File: src/rtl/palette_pixel_pipe_pkg.sv
// Shared types and constants for the palette pixel stage.
// rgb_t is the default 8-bit-per-channel view of a {r,g,b} word.
package display_pkg;

  localparam int RGB_CH_W = 8;

  typedef struct packed {
    logic [RGB_CH_W-1:0] r;
    logic [RGB_CH_W-1:0] g;
    logic [RGB_CH_W-1:0] b;
  } rgb_t;

  typedef enum logic {
    INIT = 1'b0,
    RUN  = 1'b1
  } pp_state_e;

  localparam rgb_t BLACK = '0;

endpackage

File: src/rtl/palette_pixel_pipe_if.sv
// CPU-side palette write port and sticky error flags of the pixel stage.
// INDEX_W and CH_W must match the parameters of the attached pipe.
interface palette_pixel_pipe_if #(
  parameter int INDEX_W = 8,
  parameter int CH_W    = 8
);

  logic                pal_we;
  logic [INDEX_W-1:0]  pal_addr;
  logic [3*CH_W-1:0]   pal_wdata;
  logic                pal_ready;
  logic                err_clr;
  logic                oob_flag;
  logic                wr_err;

  modport master (
    output pal_we, pal_addr, pal_wdata, err_clr,
    input  pal_ready, oob_flag, wr_err
  );

  modport slave (
    input  pal_we, pal_addr, pal_wdata, err_clr,
    output pal_ready, oob_flag, wr_err
  );

endinterface

File: src/rtl/palette_pixel_pipe_ram.sv
// Palette storage: one write port, one synchronous read-before-write read port.
// Kept free of reset and control logic so it maps onto block/distributed RAM.
module palette_ram #(
  parameter int DEPTH = 10,
  parameter int AW    = 4,
  parameter int DW    = 24
) (
  input  logic          clk,
  input  logic          we,
  input  logic [AW-1:0] wa,
  input  logic [DW-1:0] wd,
  input  logic [AW-1:0] ra,
  output logic [DW-1:0] rd_q
);

  logic [DW-1:0] mem [DEPTH];

  // The read samples the array before this edge's write lands, giving old data on a collision.
  always_ff @(posedge clk) begin
    if (we) begin
      mem[wa] <= wd;
    end
    rd_q <= mem[ra];
  end

endmodule

File: src/rtl/palette_pixel_pipe.sv
// Palette lookup pixel stage: index -> RGB with syncs/de delayed by the same two cycles.
// After reset an init sequencer clears every palette entry before CPU writes are accepted.
module palette_pixel_pipe
  import display_pkg::*;
#(
  parameter int               INDEX_W   = 8,
  parameter int               PAL_DEPTH = 10,
  parameter int               CH_W      = 8,
  parameter logic [3*CH_W-1:0] OOB_COLOR = 24'hFF00FF,
  parameter logic             SYNC_IDLE = 1'b1
) (
  input  logic                vgaClk,
  input  logic                rst,
  input  logic                videoOn,
  input  logic                hsync_in,
  input  logic                vsync_in,
  input  logic [INDEX_W-1:0]  color_index,
  palette_pixel_pipe_if.slave cpu,
  output logic [CH_W-1:0]     red,
  output logic [CH_W-1:0]     green,
  output logic [CH_W-1:0]     blue,
  output logic                hsync_out,
  output logic                vsync_out,
  output logic                de_out
);

  localparam int DW = 3 * CH_W;
  localparam int AW = (PAL_DEPTH > 1) ? $clog2(PAL_DEPTH) : 1;
  localparam int CW = $clog2(PAL_DEPTH + 1);
  localparam logic [INDEX_W:0] DEPTH_X    = (INDEX_W + 1)'(PAL_DEPTH);
  localparam logic [CW-1:0]    LAST_ENTRY = CW'(PAL_DEPTH - 1);

  pp_state_e     state_q, state_d;
  logic [CW-1:0] cnt_q, cnt_d;

  logic          run;
  logic          wr_acc;
  logic          wr_oob;
  logic          ram_we;
  logic [AW-1:0] ram_wa;
  logic [DW-1:0] ram_wd;
  logic [AW-1:0] ram_ra;
  logic [DW-1:0] ram_rd;
  logic          idx_oob;

  logic          s1_vid_q, s1_vid_d;
  logic          s1_hs_q, s1_hs_d;
  logic          s1_vs_q, s1_vs_d;
  logic          s1_oob_q, s1_oob_d;
  logic [DW-1:0] rgb_q, rgb_d;
  logic          de_q, de_d;
  logic          hs_q, hs_d;
  logic          vs_q, vs_d;
  logic          oob_flag_q, oob_flag_d;
  logic          wr_err_q, wr_err_d;

  always_ff @(posedge vgaClk or negedge rst) begin
    if (!rst) begin
      state_q <= INIT;
      cnt_q   <= '0;
    end else begin
      state_q <= state_d;
      cnt_q   <= cnt_d;
    end
  end

  // INIT clears one entry per cycle and hands over to RUN after the last one.
  always_comb begin
    state_d = state_q;
    cnt_d   = cnt_q;
    if (state_q == INIT) begin
      cnt_d = cnt_q + CW'(1);
      if (cnt_q == LAST_ENTRY) begin
        state_d = RUN;
      end
    end
  end

  always_comb begin
    run    = (state_q == RUN);
    wr_acc = cpu.pal_we && run;
    wr_oob = wr_acc && !({1'b0, cpu.pal_addr} < DEPTH_X);
    ram_we = 1'b0;
    ram_wa = '0;
    ram_wd = '0;
    if (!run) begin
      ram_we = 1'b1;
      ram_wa = cnt_q[AW-1:0];
    end else if (wr_acc && !wr_oob) begin
      ram_we = 1'b1;
      ram_wa = cpu.pal_addr[AW-1:0];
      ram_wd = cpu.pal_wdata;
    end
  end

  assign cpu.pal_ready = run;
  assign cpu.oob_flag  = oob_flag_q;
  assign cpu.wr_err    = wr_err_q;

  // Out-of-range indices read entry 0 so the RAM is never addressed past its depth.
  assign idx_oob = !({1'b0, color_index} < DEPTH_X);
  assign ram_ra  = idx_oob ? '0 : color_index[AW-1:0];

  palette_ram #(
    .DEPTH (PAL_DEPTH),
    .AW    (AW),
    .DW    (DW)
  ) u_ram (
    .clk  (vgaClk),
    .we   (ram_we),
    .wa   (ram_wa),
    .wd   (ram_wd),
    .ra   (ram_ra),
    .rd_q (ram_rd)
  );

  always_comb begin
    s1_vid_d   = run && videoOn;
    s1_hs_d    = run ? hsync_in : SYNC_IDLE;
    s1_vs_d    = run ? vsync_in : SYNC_IDLE;
    s1_oob_d   = idx_oob;
    rgb_d      = DW'(BLACK);
    if (s1_vid_q) begin
      rgb_d = s1_oob_q ? OOB_COLOR : ram_rd;
    end
    de_d       = s1_vid_q;
    hs_d       = s1_hs_q;
    vs_d       = s1_vs_q;
    oob_flag_d = oob_flag_q || (s1_vid_q && s1_oob_q);
    wr_err_d   = wr_err_q || wr_oob;
    if (cpu.err_clr) begin
      oob_flag_d = 1'b0;
      wr_err_d   = 1'b0;
    end
  end

  always_ff @(posedge vgaClk or negedge rst) begin
    if (!rst) begin
      s1_vid_q   <= 1'b0;
      s1_hs_q    <= SYNC_IDLE;
      s1_vs_q    <= SYNC_IDLE;
      s1_oob_q   <= 1'b0;
      rgb_q      <= DW'(BLACK);
      de_q       <= 1'b0;
      hs_q       <= SYNC_IDLE;
      vs_q       <= SYNC_IDLE;
      oob_flag_q <= 1'b0;
      wr_err_q   <= 1'b0;
    end else begin
      s1_vid_q   <= s1_vid_d;
      s1_hs_q    <= s1_hs_d;
      s1_vs_q    <= s1_vs_d;
      s1_oob_q   <= s1_oob_d;
      rgb_q      <= rgb_d;
      de_q       <= de_d;
      hs_q       <= hs_d;
      vs_q       <= vs_d;
      oob_flag_q <= oob_flag_d;
      wr_err_q   <= wr_err_d;
    end
  end

  assign red       = rgb_q[3*CH_W-1 -: CH_W];
  assign green     = rgb_q[2*CH_W-1 -: CH_W];
  assign blue      = rgb_q[CH_W-1:0];
  assign de_out    = de_q;
  assign hsync_out = hs_q;
  assign vsync_out = vs_q;

endmodule

File: src/flat_wrapper.sv
// flat-port wrapper written by rule: the top's interface ports become plain ports
module palette_pixel_pipe_flat import display_pkg::*;
#(
  parameter int               INDEX_W   = 8,
  parameter int               PAL_DEPTH = 10,
  parameter int               CH_W      = 8,
  parameter logic [3*CH_W-1:0] OOB_COLOR = 24'hFF00FF,
  parameter logic             SYNC_IDLE = 1'b1
)
  (vgaClk, rst, videoOn, hsync_in, vsync_in, color_index, red, green, blue, hsync_out, vsync_out, de_out, cpu_pal_we, cpu_pal_addr, cpu_pal_wdata, cpu_err_clr, cpu_pal_ready, cpu_oob_flag, cpu_wr_err);
  palette_pixel_pipe_if #(.INDEX_W(INDEX_W), .CH_W(CH_W)) cpu_i ();
  input  logic vgaClk;
  input  logic rst;
  input  logic videoOn;
  input  logic hsync_in;
  input  logic vsync_in;
  input  logic [INDEX_W-1:0] color_index;
  output logic [CH_W-1:0] red;
  output logic [CH_W-1:0] green;
  output logic [CH_W-1:0] blue;
  output logic hsync_out;
  output logic vsync_out;
  output logic de_out;
  input wire logic [$bits(cpu_i.pal_we)-1:0] cpu_pal_we;
  input wire logic [$bits(cpu_i.pal_addr)-1:0] cpu_pal_addr;
  input wire logic [$bits(cpu_i.pal_wdata)-1:0] cpu_pal_wdata;
  input wire logic [$bits(cpu_i.err_clr)-1:0] cpu_err_clr;
  output wire logic [$bits(cpu_i.pal_ready)-1:0] cpu_pal_ready;
  output wire logic [$bits(cpu_i.oob_flag)-1:0] cpu_oob_flag;
  output wire logic [$bits(cpu_i.wr_err)-1:0] cpu_wr_err;
  assign cpu_i.pal_we = cpu_pal_we;
  assign cpu_i.pal_addr = cpu_pal_addr;
  assign cpu_i.pal_wdata = cpu_pal_wdata;
  assign cpu_i.err_clr = cpu_err_clr;
  assign cpu_pal_ready = cpu_i.pal_ready;
  assign cpu_oob_flag = cpu_i.oob_flag;
  assign cpu_wr_err = cpu_i.wr_err;
  palette_pixel_pipe #(.INDEX_W(INDEX_W), .PAL_DEPTH(PAL_DEPTH), .CH_W(CH_W), .OOB_COLOR(OOB_COLOR), .SYNC_IDLE(SYNC_IDLE)) u_core (.vgaClk(vgaClk), .rst(rst), .videoOn(videoOn), .hsync_in(hsync_in), .vsync_in(vsync_in), .color_index(color_index), .cpu(cpu_i), .red(red), .green(green), .blue(blue), .hsync_out(hsync_out), .vsync_out(vsync_out), .de_out(de_out));
endmodule
File: config.mk
export PLATFORM = ihp-sg13g2
export DESIGN_NAME = palette_pixel_pipe_flat
export DESIGN_NICKNAME = d
export VERILOG_FILES = /design/src/rtl/palette_pixel_pipe_pkg.sv /design/src/rtl/palette_pixel_pipe_if.sv /design/src/rtl/palette_pixel_pipe_ram.sv /design/src/rtl/palette_pixel_pipe.sv /design/src/flat_wrapper.sv
export SDC_FILE = /design/constraint.sdc
export NUM_CORES = 1
export LEC_CHECK = 0
export BUFFER_PORTS_ARGS = -buffer_cell sg13g2_buf_4
export CORE_MARGIN = 22
export CORE_UTILIZATION = 50
export DETAILED_ROUTE_END_ITERATION = 16
export GPL_ROUTABILITY_DRIVEN = 1
export PLACE_DENSITY = 0.7
export SLEW_MARGIN = 10
export SYNTH_ARGS = -nofsm -noshare
export SYNTH_HDL_FRONTEND = slang
export SYNTH_SLANG_ARGS = --single-unit
File: constraint.sdc
create_clock -name vgaClk -period 2.6 [get_ports vgaClk]
set_clock_uncertainty 0.1 [all_clocks]
set_input_delay 0.52 -clock vgaClk [delete_from_list [all_inputs] [get_ports vgaClk]]
set_output_delay 0.52 -clock vgaClk [all_outputs]
set_load 0.02 [all_outputs]
==> metrics.txt <==
vias 8803; layout cell share with drive strength beyond 1 0.1000; post-cts resize count 0; Slowest-stage cell, CP nand2_1; Crit Path Max Fanout 8; flop2flop setup slack 0.51 ns; final hold viol count 0; Die Y 268.9 microns; GPL Wtd Cong 0.5218; Post-Syn Instances 1102; Arr. time, crit path 2.20 ns; initial antenna violation count 0; Finished Layout Cells 1520; multi-input logic area 9143 sq um; minimum clock period 2.110 ns; nets 1566; MaxCap Viol Count 0; H-Tree Depth 3; worst r2r path cells 7; drc violations 0; beginning of the worst register-to-register path u_core.cpu.pal_ready; total routed wirelength 46220 microns; Die ar. 72330 sq um; largest net degree at the start of global routing 9; most common cell after layout, fill and taps aside mux2_1; #FFs+latches synth 302; crit-path most repeated cell buf_4; worst setup path end u_core.u_ram.mem[4][10]; path category of the worst min-delay check reg -> reg; DP Cell Count 1470; RSZ-0062 raised after global routing no; Layout fillers 2483; relative slew slack 0.7841; IO buf count 76; CP Capture Type flop; critical path cell sequence buf_4, nor4_2, nand3_1, a221oi_1, nand2_1, buf_4, mux2_1; drt pass-1 iters 4; Area growth syn-to-layout 19.98%; Die X 268.9 microns; WS Path Type in -> reg; Worst Tran Pin Value 0.5414 ns; Antenna diodes 0; max-fanout violation count 0; critical path startpoint category input pin; # rows 59; # Post-CTS Setup Buffers 0; CTS buffer count 47; Slew Limit Fails 0; Netlist Area Pre-Place 25300 sq um; commonest non-fill, non-tap cells in the layout mux2_1 (333), dfrbpq_1 (302), tiehi (264); status finished, final reports clean; final setup violation count 0; first-pass GRT wire length 70700 microns; Seq/Total Area, Yosys 0.5848; Setup crit start cpu_pal_addr[5]; Synth cell types 30; Clock Latency Late Sink 0.31 ns; I/O Pins 77; CTS tree built; # Taps 0; root buffer cell buf_8; Initial Utilization 0.5050; Leak 1429 nW; worst vdd ir 5.412 mV; Power Density 354.2 nW/um^2; Clock Sinks 302; setup TNS 0 ns; Req. time, crit path 2.69 ns; power consumption 10.75 mW; area of the core 50100 sq um; initial drt markers 433; final worst path period share 0.8117; delay of the slowest critical-path stage 0.53 ns; Post-Syn Area per Cell 22.96 sq um; Avg WL per Cell 30.41 microns; total grt overflow 0; worst hold slack 0.09927 ns; hpwl dp 35150 microns; All-Layer GR Usage 0.08465; worst r2r dst u_core.u_ram.mem[4][10]; CTS Hold Bufs 0; Ys Warns 1; Register Area 14790 sq um; Worst-path clk slew 0.02 ns; Avg Vias per Cell 5.791; Clock Path Buffers 3; Worst Hold Depth 0; post-route ant nets 0; maximum clock rate 473.8 MHz; vias in the first global route 9647
-- kinds of logic after synthesis --
group                  Yosys count  share of synthesized area
other                            1                  0.0002869
flip-flops                     302                     0.5848
XOR/XNOR                         4                   0.002295
buffers and inverters          158                    0.05357
AND/OR/NAND/NOR                147                    0.05271
multiplexers                   333                     0.2388
AO/OA/AOI/OAI                  157                    0.06752
-- cell type report --
class / count / share of cell area
Tie cell: 264 / 0.06312
Sequential cell: 302 / 0.4874
Clock inverter: 1 / 0.0002391
Multi-Input combinational cell: 641 / 0.3012
Timing Repair Buffer: 214 / 0.07250
Clock buffer: 49 / 0.06677
Inverter: 49 / 0.008787
-- worst min-delay path by stage --
stage / start / endpoint / slack, ns
floorplan: u_core.hs_d / u_core.hsync_out / 0.08
global placement: u_core.s1_vs_q / u_core.vsync_out / 0.09
detailed placement: u_core.hs_d / u_core.hsync_out / 0.1
CTS: u_core.hs_d / u_core.hsync_out / 0.10
global route: u_core.hs_d / u_core.hsync_out / 0.11
finish: u_core.hs_d / u_core.hsync_out / 0.1
-- where the power goes --
part           total (mW)  switching, mW  internal [mW]
sequential           6.52         0.0420           6.48
clock                3.81           1.33           2.48
combinational       0.417          0.226          0.190
-- per-stage QoR --
step,area (sq um),utilization,worst slack [ns]
final,30350,0.6059,0.4896
after global routing,30350,0.6059,0.3524
after CTS,30350,0.6059,0.5574
after detailed placement,28320,0.5653,0.2202
after global placement,28320,0.5653,0.2890
after floorplan,27210,-,0.7488
-- routing by layer --
| layer | GRT usage | vias to the layer above | routed length [microns] |
|---|---|---|---|
| Metal3 | 0.1417 | 112 | 21580 |
| Metal5 | 0 | - | 20 |
| Metal4 | 0 | 2 | 652 |
| Metal1 | - | 4699 | - |
| Metal2 | 0.2030 | 3990 | 23970 |
-- sequential cells by signal, indices dropped and copies added (netlist names) --
signal / count
u_core.hs_d: 1
u_core.cpu.oob_flag: 1
u_core.vsync_out: 1
u_core.de_out: 1
u_core.hsync_out: 1
u_core.s1_oob_q: 1
u_core.s1_vs_q: 1
u_core.u_ram.rd_q: 24
u_core.cnt_q: 4
u_core.rgb_q: 24
u_core.cpu.wr_err: 1
u_core.u_ram.mem: 240
u_core.de_d: 1
u_core.cpu.pal_ready: 1
-- synthesized netlist by cell type, drive strengths merged --
library cell / instances / area, sq um
or4: 2 / 29.03
o21ai: 76 / 689.5
mux2: 333 / 6042
nand2: 44 / 319.3
and4: 2 / 29.03
a21o: 27 / 342.9
nand4: 27 / 293.9
buf: 109 / 1089
nor2: 10 / 72.58
or2: 3 / 27.22
tiehi: 1 / 7.258
nand2b: 5 / 45.36
a22oi: 25 / 271.2
and3: 2 / 25.40
xnor2: 4 / 58.06
nor2b: 5 / 45.36
nand3: 4 / 36.29
and2: 37 / 335.7
nand3b: 1 / 12.70
nor3: 2 / 18.14
a221oi: 26 / 377.4
nor4: 3 / 43.55
dfrbpq: 302 / 14790
a21oi: 3 / 27.22
inv: 49 / 266.7
-- worst max-delay path: cells and delay by family --
| kind | cells | cell delay, ns |
|---|---|---|
| AO/OA/AOI/OAI | 1 | 0.30 |
| AND/OR/NAND/NOR | 3 | 0.90 |
| multiplexers | 1 | 0.16 |
| buffers and inverters | 2 | 0.31 |
No activity file was read; power rests on OpenSTA's default activity.
